[config.mk]
export PLATFORM = ihp-sg13g2
export DESIGN_NAME = serial_word_collector
export DESIGN_NICKNAME = d
export VERILOG_FILES = /design/src/rtl/serial_word_collector.sv
export SDC_FILE = /design/constraint.sdc
export NUM_CORES = 1
export LEC_CHECK = 0
export BUFFER_PORTS_ARGS = -buffer_cell sg13g2_buf_2
export CORE_UTILIZATION = 40
export DETAILED_ROUTE_END_ITERATION = 10
export PLACE_DENSITY = 0.72
export RECOVER_POWER = 100
export SETUP_SLACK_MARGIN = 0.4
export SYNTH_ARGS = -nofsm -noshare
export SYNTH_HDL_FRONTEND = slang
export SYNTH_SLANG_ARGS = --single-unit
[constraint.sdc]
create_clock -name clk -period 2.07 [get_ports clk]
set_input_delay 0.207 -clock clk [delete_from_list [all_inputs] [get_ports clk]]
set_output_delay 0.207 -clock clk [all_outputs]
set_load 0.02 [all_outputs]
[src/rtl/serial_word_collector.sv]
// rtl/serial_word_collector.sv - assembles a serial bit stream into WIDTH-bit words offered over valid/ready; optional PARITY_CHECK_EN adds an even-parity bit per frame
module serial_word_collector #(
  parameter int WIDTH     = 7,
  parameter int MSB_FIRST = 1
) (
  input  logic             clk,
  input  logic             reset,
  input  logic             bit_in,
  input  logic             bit_valid,
  output logic             bit_ready,
  input  logic             flush,
  output logic [WIDTH-1:0] word_out,
  output logic             word_valid,
  input  logic             out_ready,
  output logic [7:0]       word_count,
  output logic             parity_err
);

`ifdef PARITY_CHECK_EN
  // The last serial bit of each frame is the parity bit, not data.
  localparam int FRAME = WIDTH + 1;
`else
  localparam int FRAME = WIDTH;
`endif
  localparam int               CNT_W = $clog2(FRAME);
  localparam logic [CNT_W-1:0] LAST  = CNT_W'(FRAME - 1);

  logic [CNT_W-1:0] r_cnt;
  logic [WIDTH-1:0] r_shift;
  logic [WIDTH-1:0] r_word;
  logic             r_word_valid;
  logic [7:0]       r_word_count;

  logic             w_last;
  logic             w_stall;
  logic             w_accept;
  logic             w_complete;
  logic             w_consume;
  logic             w_shift_en;
  logic [WIDTH-1:0] w_shift_next;
  logic [WIDTH-1:0] w_word_next;

  // Handshake decode: stall only when the final bit would overwrite an unconsumed word.
  always_comb begin
    w_last     = (r_cnt == LAST);
    w_stall    = w_last && r_word_valid && !out_ready;
    w_accept   = bit_valid && !w_stall;
    w_complete = w_accept && w_last && !flush;
    w_consume  = r_word_valid && out_ready;
    w_shift_en = w_accept && !flush && !w_last;
  end

  assign bit_ready = !w_stall;

  // Next shift-register value with the incoming bit inserted at the configured end.
  always_comb begin
    w_shift_next = r_shift;
    if (MSB_FIRST != 0) begin
      w_shift_next = {r_shift[WIDTH-2:0], bit_in};
    end else begin
      w_shift_next = {bit_in, r_shift[WIDTH-1:1]};
    end
  end

  // Finished word: with parity the data is already in the shift register, otherwise
  // the final accepted bit still has to be merged in.
  always_comb begin
`ifdef PARITY_CHECK_EN
    w_word_next = r_shift;
`else
    w_word_next = w_shift_next;
`endif
  end

  // Bit counter and shift register; flush and completion both restart the frame.
  always_ff @(posedge clk) begin
    if (reset) begin
      r_cnt   <= '0;
      r_shift <= '0;
    end else if (flush) begin
      r_cnt   <= '0;
      r_shift <= '0;
    end else if (w_complete) begin
      r_cnt   <= '0;
      r_shift <= '0;
    end else if (w_shift_en) begin
      r_cnt   <= r_cnt + CNT_W'(1);
      r_shift <= w_shift_next;
    end
  end

  // Output holding register; it keeps its value after consumption.
  always_ff @(posedge clk) begin
    if (reset) begin
      r_word       <= '0;
      r_word_valid <= 1'b0;
    end else if (w_complete) begin
      r_word       <= w_word_next;
      r_word_valid <= 1'b1;
    end else if (w_consume) begin
      r_word_valid <= 1'b0;
    end
  end

  // Delivered-word counter, wraps naturally at 8 bits.
  always_ff @(posedge clk) begin
    if (reset) begin
      r_word_count <= '0;
    end else if (w_consume) begin
      r_word_count <= r_word_count + 8'd1;
    end
  end

`ifdef PARITY_CHECK_EN
  logic r_parity_err;

  // Even-parity check over data plus parity bit, loaded alongside the word.
  always_ff @(posedge clk) begin
    if (reset) begin
      r_parity_err <= 1'b0;
    end else if (w_complete) begin
      r_parity_err <= (^r_shift) ^ bit_in;
    end
  end

  assign parity_err = r_parity_err;
`else
  assign parity_err = 1'b0;
`endif

  assign word_out   = r_word;
  assign word_valid = r_word_valid;
  assign word_count = r_word_count;

endmodule

**Word-level counts from Yosys, hierarchy flattened**

Cells that the tools add are included.

- Logic and storage cells: 24
- Output and inout bits: 18
- Bits of input ports: 6
- Bits in registers: 25

- Reductions and logical operators: 14
- Mux-type cells: 2
- Equal/unequal tests: 1
- $add $sub $neg: 2

Operators by type and width:

| operator | count |
|---|---|
| $add 8x1->8 const B | 1 |
| $logic_and 1x1->1 | 8 |
| $logic_not 1->1 | 4 |
| $add 3x1->3 const B | 1 |
| $eq 3x3->1 const B | 1 |
| $reduce_or 3->1 | 1 |
| $mux 1 | 2 |
| $reduce_bool 2->1 | 1 |

**Depth between registers and ports, before layout**

Gate-level depths: netlist of run 1.

- Depth in word-level cells: 8
- Mapped depth: 5
- Mapped depth without buffers: 3

**Least setup slack after synthesis of run 1**

OpenSTA, ideal clock, no wires.

- Path type: reg2reg
- Start: reg r_word_valid, in the netlist word_valid
- End: reg r_word[0], in the netlist word_out[0]
- Data arrival time: 0.802 ns
- Slack: 1.146 ns
- Data required time: 1.948 ns
- Setup time: 0.122 ns
- Cell stages (with the launch flop): 4
- Path buffers: 0
- Period minus slack after synthesis: 0.924 ns
- Path through: dfrbpq_1 -> nor2b_1 -> nor3_2 -> mux2_1

- Cells in the longest elaborated chain, start to end: 6

RTL lines:

| what | RTL line | text |
|---|---|---|
| start: declaration | 31 | `logic r_word_valid;` |
| start signal: assignment | 96 | `r_word_valid <= 1'b0;` |
| start signal: assignment | 99 | `r_word_valid <= 1'b1;` |
| start signal: assignment | 101 | `r_word_valid <= 1'b0;` |
| $logic_and 1x1->1 (2 in series) | 46 | `w_stall = w_last && r_word_valid && !out_ready;` |
| $logic_not 1->1 | 47 | `w_accept = bit_valid && !w_stall;` |
| $logic_and 1x1->1 | 47 |  |
| $logic_and 1x1->1 (2 in series) | 48 | `w_complete = w_accept && w_last && !flush;` |
| end signal: assignment | 98 | `r_word <= w_word_next;` |
| end: declaration | 30 | `logic [WIDTH-1:0] r_word;` |

Every way passes these cells.
A chain may end at the register's enable or synchronous reset.

**Worst setup path in the final report of run 1**

- Start: reg r_cnt[0]
- End: reg r_word[3], in the netlist word_out[3]

- Cells in the longest elaborated chain, start to end: 7

RTL lines:

| what | RTL line | text |
|---|---|---|
| start: declaration | 28 | `logic [CNT_W-1:0] r_cnt;` |
| start signal: assignment | 87 | `r_cnt <= r_cnt + CNT_W'(1);` |
| $eq 3x3->1 (*) | 45 | `w_last = (r_cnt == LAST);` |
| $logic_and 1x1->1 (2 in series) | 46 |  |
| $logic_not 1->1 | 47 |  |
| $logic_and 1x1->1 | 47 |  |
| $logic_and 1x1->1 (*) (2 in series) | 48 |  |

Mark *: on every way between the ends. The rest lies on a longest branch, timed or not.

==> metrics.txt, run 1 <==
Avg Inst Size Synth=about 18 um2; layout net count=189; core box area=5480 um2; first-pass GRT wire length=about 6100 um; TritonCTS clock tree=done; DR vias/cell=5.43; cell types occupying the most area after synthesis=sg13g2_dfrbpq_1 (52%), sg13g2_mux2_1 (7.7%), sg13g2_nor2b_1 (7.3%); Final Max Slew Viols=0; overflow left after global routing=0; share of the yosys chip area belonging to registers=52.0%; most frequent cell after synthesis=sg13g2_dfrbpq_1; antenna diode count=0; total routed wirelength=around 3700 um; number of hold violations in the final report=0; horizontal die dimension=112 um; number of global-route vias before repair=~1000; outcome=completed; required time of the worst setup path=~2.2 ns; crit end category=flop; synthesized flop and latch total=25; share of layout cells above drive strength 1=under 10%; Total Neg Setup Slack=0 ns; crit-path max FO=7; multi-input combinational cell area=1030 um2; maximum resistive drop on vdd=~0.0015 V; area used by sequential logic in the layout=1220 um2; source-to-sink clock delay at the later pin of the worst-skew pair=approximately 0.19 ns; max-capacitance violation count=0; area delta synth->final=18.0%; All-Layer GR Usage=4.49%; power per unit of standard cell area=317 nW/um2; CTS H-tree lvls=2; minimum clock period after layout=between 1 and 1.5 ns; sinks on the clock net=25; routing usage on Metal2=about 12%; Metal4 capacity usage during global routing=0%; Cell Rows=19; number of nets with antenna violations after detailed routing=0; unrepaired setup endpoints after global routing=false; Bufs on Longest Clock Path=2; Netlist Area Pre-Place=~2400 um2; Die Y=112 um; I/O pin count=24; final clock period utilization by the worst path=67.5%; critical path arrival=roughly 1.5 ns; ys flop type=sg13g2_dfrbpq_1; number of max-fanout violations in the final report=0; initial detailed-routing violation count=72; non-filler cells in the finished layout=184; final weighted congestion in routability-driven placement=roughly 0.46; post-route DRC violation count=0; pin count of the biggest net entering global routing=9; number of CTS-inserted buffers=5; critical path type=flop to flop; Resized cells post-CTS=0; first-pass detailed-route iteration total=6; number of warnings printed during yosys synthesis=1; maximum frequency from static timing analysis=around 0.72 GHz; largest area contributor in the synthesized netlist=sg13g2_dfrbpq_1; transition time at the pin with the least slew margin=0.593 ns; final number of setup-violating endpoints=0; layout filler cell count=327; worst slack on hold paths=roughly 0.23 ns; number of port buffers=22; number of antenna violations at the first check in global routing=0; Initial Utilization=42.9%; number of well-tap cells placed=0; synthesized netlist cell count=129; worst slew slack as a fraction of its limit=76.3%; Total Die Area=between 10000 and 15000 um2; end-of-flow core utilization=50.6%; Inst Count DP=176; post-CTS setup buffers=0; area share of the largest cell type after synthesis=52.0%; Detail Placement HPWL=3000 um; Clock Root Buffer=sg13g2_buf_4; standby leakage power=177 nW; count of different cell masters after synthesis=30; clk slew on worst S/H paths=0.05 ns; most frequent cells after synthesis=sg13g2_dfrbpq_1 (25), sg13g2_nor2b_1 (19), sg13g2_mux2_1 (10), sg13g2_a21o_1 (7), sg13g2_nor2_1 (7); Most Used Layer, Global Route=Metal2; detail-routed net length per standard cell=20.0 um; vias=999; Hold-fix buffers, CTS=0; Clock Skews=0.00284 ns; Metal3 capacity usage during global routing=6.46%; classification of the worst-slack hold path=primary input to flop; crit start category=flop
==> cells by family after synthesis <==
family	count (synthesis)	synth area share (%)
compound gates	16	7.71
xor+xnor	3	1.85
buf+inv	10	3.16
flops	25	52.0
mux	10	7.71
other cells	2	0.617
simple gates	63	26.9
==> path summary, 6_finish.rpt <==
check	end	from	depth (start not counted)	slack [ns]
max	word_out[3]$_SDFFE_PP0P_	r_cnt[0]$_SDFFE_PP0P_	3	0.67
min	r_cnt[0]$_SDFFE_PP0P_	bit_valid	3	0.23
max reg2reg	word_out[3]$_SDFFE_PP0P_	r_cnt[0]$_SDFFE_PP0P_	3	0.67
min reg2reg	word_count[5]$_SDFFE_PP0P_	word_count[5]$_SDFFE_PP0P_	2	0.33
==> flip-flops by register name, summed over array words and instances (netlist names) <==
register    count
r_shift         6
word_out        7
word_valid      1
word_count      8
r_cnt           3
==> layer usage <==
metal	share of wire [%]	routed length, um	vias up
Metal1	-	-	545
Metal2	57	2110	431
Metal3	40	1490	23
Metal4	2.3	86	0
Metal5	0	0	-
==> metrics by stage <==
step	setup WS [ns]	total power, W	instance area [um2]
3_5_place_dp	0.920	0.000691	2730
2_1_floorplan	1.15	0.000682	2530
6_report	0.673	0.000880	2780
4_1_cts	0.907	0.000888	2810
5_1_grt	0.592	0.000912	2780
3_3_place_gp	0.983	0.000690	2730
==> critical path: stages, from the launching register on <==
cell	delay, ns
sg13g2_dfrbpq_1	0.23
sg13g2_nand3b_1	0.25
sg13g2_nor3_1	0.54
sg13g2_mux2_1	0.27
==> layout by cell type (no fill, tap or decap), types with 5 or more instances in the layout <==
master           netlist  layout
sg13g2_a21o_1          7       7
sg13g2_inv_1           4       7
sg13g2_nor2b_1        19      19
sg13g2_buf_4           1       5
sg13g2_mux2_1         10      10
sg13g2_buf_2           1       5
sg13g2_dfrbpq_1       25      25
sg13g2_and2_1          6       6
sg13g2_tiehi           1      25
sg13g2_buf_1           4      24
sg13g2_nor2_1          7       7
==> power by group <==
part / switching [W] / internal [W]
Combinational: 0.0000196 / 0.00000954
Sequential: 0.00000102 / 0.000653
Clock: 0.000103 / 0.0000936
==> layout make-up <==
cell class              count  share of cell area, %
flip-flops and latches     25                   44.1
multi-input cells          92                   37.2
repair buffers             29                   7.91
tie cells                  26                   6.80
clock buffers               5                   2.61
inverters                   4                  0.784
clock inverters             3                  0.588
No activity file was read; power rests on OpenSTA's default activity.
==> run 2: changes to the inputs <==
- clock period: 2.07 -> 1.3 ns (I/O delays scaled with it)
==> run 2 against run 1 <==
Final cell count grew 9.8%; sequential cell count unchanged; clock power grew 61%; highest routed layer unchanged; non-clock buffer count is 18 higher.
==> metrics.txt, run 2 (synthesis results as in run 1) <==
Clock Root Buffer=sg13g2_buf_4; standby leakage power=165 nW (-6.5%); antenna diode count=0 (unchanged); outcome=completed; sinks on the clock net=25 (unchanged); Total Neg Setup Slack=0 ns (unchanged); number of antenna violations at the first check in global routing=0 (unchanged); DR vias/cell=5.26 (-3.1%); max-capacitance violation count=0 (unchanged); All-Layer GR Usage=4.80% (+0.31 points); Final Max Slew Viols=0 (unchanged); final number of setup-violating endpoints=0 (unchanged); core box area=5480 um2 (unchanged); Cell Rows=19 (unchanged); worst slack, placed=0.273 ns (-0.647 ns); crit-path max FO=7 (unchanged); share of total power in combinational logic=3.5% (+0.2 points); post-route DRC violation count=0 (unchanged); switch share=14.4% (+0.34 points); max reg flops=8 (unchanged); Clk pwr share=22.6% (+0.2 points); Setup WS post-layout=0.274 ns (-0.399 ns); crit end category=flop; critical path type=flop to flop; overflow left after global routing=0 (unchanged); area delta synth->final=25.8%; source-to-sink clock delay at the later pin of the worst-skew pair=0.19 ns (about the same); worst slack on hold paths=0.136 ns (-0.0985 ns); Die Y=112 um (unchanged); I/O pin count=24 (unchanged); minimum clock period after layout=1.03 ns (-0.371 ns); Initial Utilization=42.9% (unchanged); classification of the worst-slack hold path=primary input to flop; P_sw=0.000203 W (+64%); power per unit of standard cell area=475 nW/um2 (+50%); number of nets with antenna violations after detailed routing=0 (unchanged); initial detailed-routing violation count=31 (-57%); number of well-tap cells placed=0 (unchanged); Clock Skews=0.00225 ns (-0.000592 ns); critical path arrival=1.11 ns (-0.36 ns); total routed wirelength=4010 um (+8.7%); number of global-route vias before repair=1081 (+7.9%); worst slew slack as a fraction of its limit=92.7% (+16 points); first-pass detailed-route iteration total=4 (-2); transition time at the pin with the least slew margin=0.184 ns (-0.409 ns); end-of-flow core utilization=54.0% (+3.4 points); most common library cell in the layout ignoring fill and taps=sg13g2_buf_1; number of hold violations in the final report=0 (unchanged); vias=1063 (+6.4%); maximum resistive drop on vdd=0.00184 V (+26%); Detail Placement HPWL=2860 um (-4.6%); first-pass GRT wire length=6570 um (+7.0%); Hold-fix buffers, CTS=0 (unchanged); unrepaired setup endpoints after global routing=true; Seq pwr share=73.9% (-0.4 points); layout filler cell count=330 (+0.92%); Total Die Area=12500 um2 (unchanged); horizontal die dimension=112 um (unchanged); final weighted congestion in routability-driven placement=0.454 (-0.53%); number of CTS-inserted buffers=5 (unchanged); final clock period utilization by the worst path=79.0% (+11 points); detail-routed net length per standard cell=19.8 um (-0.96%); internal power=0.00120 W (+59%); crit start category=flop; number of max-fanout violations in the final report=0 (unchanged); most frequent cells in the layout=sg13g2_buf_1 (39), sg13g2_tiehi (25), sg13g2_dfrbpq_1 (20); layout net count=207 (+9.5%); CTS H-tree lvls=2 (unchanged); required time of the worst setup path=1.38 ns (-0.77 ns); number of port buffers=22 (unchanged); Bufs on Longest Clock Path=2 (unchanged); share of layout cells above drive strength 1=13.4% (+4.1 points); TritonCTS clock tree=done; pin count of the biggest net entering global routing=9 (unchanged); clk slew on worst S/H paths=0.05 ns (about the same); maximum frequency from static timing analysis=0.974 GHz (+36%)
## run 2: cell count changes in the layout (fill, tap and decap cells not counted), sizes merged
cell	previous run	this run
buf	34	52
## run 2: power groups by stage
stage                     sequential [W]  clock (W)  combinational (W)
after CTS                        0.00104   0.000324          0.0000480
after floorplan                  0.00106          0          0.0000316
final                            0.00104   0.000318          0.0000492
after global routing             0.00104   0.000361          0.0000563
after global placement           0.00106          0          0.0000444
after detailed placement         0.00106          0          0.0000453
## run 2: what timing repair did
action / 4_1_cts / 5_1_grt
setup endpoints to repair: 16 / 12
pin swaps: 4 / 5
gates resized for setup: 5 / 8
setup buffers: 10 / 7
## run 2: final timing paths
kind | startpoint | to | slack [ns] | cells past startpoint
worst max-delay path | r_cnt[0]$_SDFFE_PP0P_ | word_out[4]$_SDFFE_PP0P_ | 0.27 | 5
worst min-delay path | bit_valid | r_cnt[0]$_SDFFE_PP0P_ | 0.14 | 3
worst max register to register | r_cnt[0]$_SDFFE_PP0P_ | word_out[4]$_SDFFE_PP0P_ | 0.27 | 5
worst min register to register | word_count[5]$_SDFFE_PP0P_ | word_count[5]$_SDFFE_PP0P_ | 0.35 | 2
## run 2: per-stage QoR
step / instances / total power [W] / instance area (um2)
after floorplan: 153 / 0.00109 / 2530
after global placement: 177 / 0.00110 / 2740
after detailed placement: 177 / 0.00110 / 2740
final: 202 / 0.00141 / 2960
after global routing: 202 / 0.00146 / 2960
after CTS: 195 / 0.00141 / 2930
## run 2: per-layer routing
layer	share of wire [%]	global-route usage, %	vias up	wire length [um]
Metal1	-	-	584	-
Metal2	56	12.2	469	2260
Metal3	43	7.57	10	1710
Metal4	0.97	0	0	39
Metal5	0	0	-	0
## run 2: layout make-up
| cell class | instances | area (um2) | area share [%] |
|---|---|---|---|
| timing repair buffer | 47 | 385 | 13.0 |
| sequential | 25 | 1230 | 41.7 |
| tie | 26 | 189 | 6.37 |
| clock inverter | 3 | 16.3 | 0.551 |
| inverter | 4 | 21.8 | 0.735 |
| multi-input combinational | 92 | 1040 | 35.2 |
| clock buffer | 5 | 72.6 | 2.45 |
## run 2: worst max-delay path: stages, from the launching register on
cell and delay [ns]:
sg13g2_dfrbpq_2 0.19, sg13g2_nand3b_1 0.12, sg13g2_buf_1 0.09, sg13g2_nor3_1 0.11
sg13g2_buf_1 0.21, sg13g2_mux2_1 0.20
==> run 3: changes to the inputs <==
- ABC_AREA: default -> 1
- PLACE_DENSITY: 0.72 -> 0.75
- clock period: 1.3 -> 0.85 ns (I/O delays scaled with it)
==> run 3 against run 2 <==
Largest power group unchanged; sequential power grew 53%; highest routed layer unchanged; critical path type unchanged; synthesized area shrank 11%; worst hold slack lost 0.058 ns; final cell count grew 11%; clock power grew 55%; the flow now finishes with violations (setup timing).
==> metrics.txt, run 3 <==
switch share=14.7% (+0.28 points); crit-path max FO=3 (-4); clk slew on worst S/H paths=0.05 ns (about the same); violations in the final reports=setup timing; critical path type=flop to flop; reg-to-reg startpoint=word_valid$_SDFFE_PP0P_; classification of the worst-slack hold path=primary input to flop; first-pass GRT wire length=6580 um (+0.21%); crit start category=flop; Netlist Area Pre-Place=2100 um2 (-11%); number of warnings printed during yosys synthesis=1 (unchanged); Clock Root Buffer=sg13g2_buf_4; max reg flops=8 (unchanged); Metal4 routed WL=212 um (+440%); post-route DRC violation count=0 (unchanged); synthesized flop and latch total=25 (unchanged); number of antenna violations at the first check in global routing=0 (unchanged); outcome=finished, violations left; max-capacitance violation count=0 (unchanged); initial detailed-routing violation count=62 (+100%); maximum frequency from static timing analysis=1.06 GHz (+8.9%); total power of the final layout=0.00216 W (+53%); P_sw=0.000316 W (+56%); worst slack, placed=-0.100 ns (-0.373 ns); number of nets with antenna violations after detailed routing=0 (unchanged); share of total power in combinational logic=3.3% (-0.2 points); Die Y=107 um (-3.8%); layout net count=229 (+11%); sinks on the clock net=25 (unchanged); required time of the worst setup path=0.92 ns (-0.46 ns); number of well-tap cells placed=0 (unchanged); end-of-flow core utilization=70.3% (+16 points); core box area=4900 um2 (-11%); horizontal die dimension=107 um (-3.8%); Seq pwr share=73.8% (about the same); All-Layer GR Usage=5.38% (+0.58 points); share of layout cells above drive strength 1=42.9% (+29 points); number of global-route vias before repair=1024 (-5.3%); number of hold violations in the final report=0 (unchanged); ys flop type=sg13g2_dfrbpq_1; detail-routed net length per standard cell=20.6 um (+3.6%); Initial Utilization=42.9% (-0.081 points); CTS H-tree lvls=2 (unchanged); hold path cells=3 (unchanged); destination of the worst register-to-register timing path=word_count[5]$_SDFFE_PP0P_; depth of the most critical reg-to-reg path=7 (+2); Detail Placement HPWL=2890 um (+0.76%); number of CTS-inserted buffers=5 (unchanged); share of the yosys chip area belonging to registers=58.3% (+6.3 points); area share of the largest cell type after synthesis=58.3% (+6.3 points); maximum resistive drop on vdd=0.00337 V (+83%); cell types occupying the most area after synthesis=sg13g2_dfrbpq_1 (58%), sg13g2_a21oi_1 (6.5%), sg13g2_nand2_1 (5.5%); power per unit of standard cell area=627 nW/um2 (+32%); I/O pin count=24 (unchanged); number of port buffers=22 (unchanged); Bufs on Longest Clock Path=2 (unchanged); worst min-delay path startpoint=bit_in; total routed wirelength=4610 um (+15%); internal power=0.00184 W (+53%); first-pass detailed-route iteration total=4 (unchanged); final number of setup-violating endpoints=23 (+23); most frequent cells after synthesis=sg13g2_dfrbpq_1 (25), sg13g2_nand2_1 (16), sg13g2_a21oi_1 (15), sg13g2_inv_1 (15), sg13g2_nor2_1 (9); number of max-fanout violations in the final report=0 (unchanged); Metal2 Routed Length=2680 um (+19%); Setup WS post-layout=-0.0927 ns (-0.366 ns); final weighted congestion in routability-driven placement=0.474 (+4.2%); standby leakage power=123 nW (-26%); most common library cell in the layout ignoring fill and taps=sg13g2_buf_1; Avg Inst Size Synth=16.9 um2 (-7.2%); critical path arrival=1.01 ns (-0.10 ns); antenna diode count=0 (unchanged); overflow left after global routing=0 (unchanged); pin count of the biggest net entering global routing=8 (-1); synthesized netlist cell count=124 (-3.9%); Clk pwr share=22.9% (+0.3 points); DR vias/cell=4.77 (-9.4%); unrepaired setup endpoints after global routing=true; TritonCTS clock tree=done; most frequent cell after synthesis=sg13g2_dfrbpq_1; transition time at the pin with the least slew margin=0.218 ns (+0.0336 ns); Final Max Slew Viols=0 (unchanged); count of different cell masters after synthesis=22 (-27%); source-to-sink clock delay at the later pin of the worst-skew pair=0.20 ns (about the same); Total Die Area=11500 um2 (-7.5%); minimum clock period after layout=0.943 ns (-0.0838 ns); largest area contributor in the synthesized netlist=sg13g2_dfrbpq_1; vias=1068 (+0.47%); crit end category=flop; most frequent cells in the layout=sg13g2_buf_1 (34), sg13g2_tiehi (25), sg13g2_buf_8 (24); worst slew slack as a fraction of its limit=91.3% (-1.3 points); Cell Rows=18 (-1); Hold Path Sink=r_shift[0]$_SDFFE_PP0P_; area delta synth->final=64.0%; slack of the worst reg-to-reg path=-0.09 ns (-0.37 ns); amount of wire on Metal3 after detailed routing=1710 um (-0.12%); Clock Skews=0.00231 ns (+0.0000596 ns); final clock period utilization by the worst path=111% (+32 points)
[run 3: cell types whose count changed in the layout (fill, tap and decap cells not counted), moves of 8 or more]
cell | before | now
sg13g2_dfrbpq_2 | 5 | 14
sg13g2_nand2_1 | 3 | 16
sg13g2_dfrbpq_1 | 20 | 11
sg13g2_nor3_2 | 1 | 9
sg13g2_mux2_1 | 10 | 0
sg13g2_a21oi_2 | 0 | 13
sg13g2_buf_8 | 2 | 24
sg13g2_nor2b_1 | 18 | 2
[run 3: worst max-delay path, stage by stage (launching register included)]
cell and delay, ns:
sg13g2_dfrbpq_2 0.20, sg13g2_nand2_2 0.06, sg13g2_nor2_2 0.07, sg13g2_nand3_1 0.14, sg13g2_buf_1 0.12, sg13g2_nor2b_2 0.07
sg13g2_nor2_1 0.05, sg13g2_nor3_1 0.09
[run 3: cell families (layout without fill, tap and decap cells)]
logic type             Yosys count  count (layout)  synth area share, %
AO/OA/AOI/OAI                   23              23                 9.94
buffers and inverters           20              96                 7.17
flip-flops                      25              25                 58.3
other                            2              26                0.691
AND/OR/NAND/NOR                 54              54                 23.9
[run 3: worst max-delay path by stage]
stage	cells past startpoint	to	from	slack, ns
global placement	6	r_shift[5]$_SDFFE_PP0P_	r_cnt[2]$_SDFFE_PP0P_	-0.005
CTS	6	word_out[6]$_SDFFE_PP0P_	r_cnt[2]$_SDFFE_PP0P_	-0.06
floorplan	7	word_count[7]$_SDFFE_PP0P_	word_count[1]$_SDFFE_PP0P_	-0.02
finish	7	word_count[5]$_SDFFE_PP0P_	word_valid$_SDFFE_PP0P_	-0.09
global route	7	word_out[6]$_SDFFE_PP0P_	r_cnt[2]$_SDFFE_PP0P_	-0.18
detailed placement	6	r_shift[4]$_SDFFE_PP0P_	r_cnt[1]$_SDFFE_PP0P_	-0.10
[run 3: area by class of cell]
class	count	area (um2)
Timing Repair Buffer	73	991
Clock buffer	5	72.6
Clock inverter	3	16.3
Inverter	15	92.5
Tie cell	26	189
Fill cell	228	1460
Sequential cell	25	1250
Multi-Input combinational cell	77	831
[run 3: repair_timing]
action / 4_1_cts / 5_1_grt
setup buffers: 14 / 13
endpoints found under the setup margin: 42 / 42
pin swaps: 5 / 5
hold buffers: 0 / 0
resized for setup: 46 / 25
[run 3: power by group through the flow]
stage / Sequential [W] / Clock, W / Combinational (W)
floorplan: 0.00161 / 0 / 0.0000448
global placement: 0.00161 / 0 / 0.0000612
detailed placement: 0.00161 / 0 / 0.0000637
CTS: 0.00159 / 0.000499 / 0.0000670
global route: 0.00159 / 0.000555 / 0.0000812
finish: 0.00159 / 0.000493 / 0.0000715
[run 3: through the flow]
step | cells | area, um2 | hold slack, ns | setup TNS [ns]
after floorplan | 148 | 2340 | 0.198 | -0.0228
after global placement | 189 | 2650 | 0.276 | -0.0248
after global routing | 224 | 3440 | 0.0733 | -3.04
after CTS | 211 | 3170 | 0.0643 | -0.666
after detailed placement | 189 | 2650 | 0.280 | -1.03
final | 224 | 3440 | 0.0777 | -1.23
[run 3: per-layer routing]
| layer | part of all wire (%) | vias up | global-route usage [%] |
|---|---|---|---|
| Metal1 | - | 589 | - |
| Metal2 | 58 | 451 | 15.7 |
| Metal3 | 37 | 28 | 6.94 |
| Metal4 | 4.6 | 0 | 0 |
| Metal5 | 0 | - | 0 |
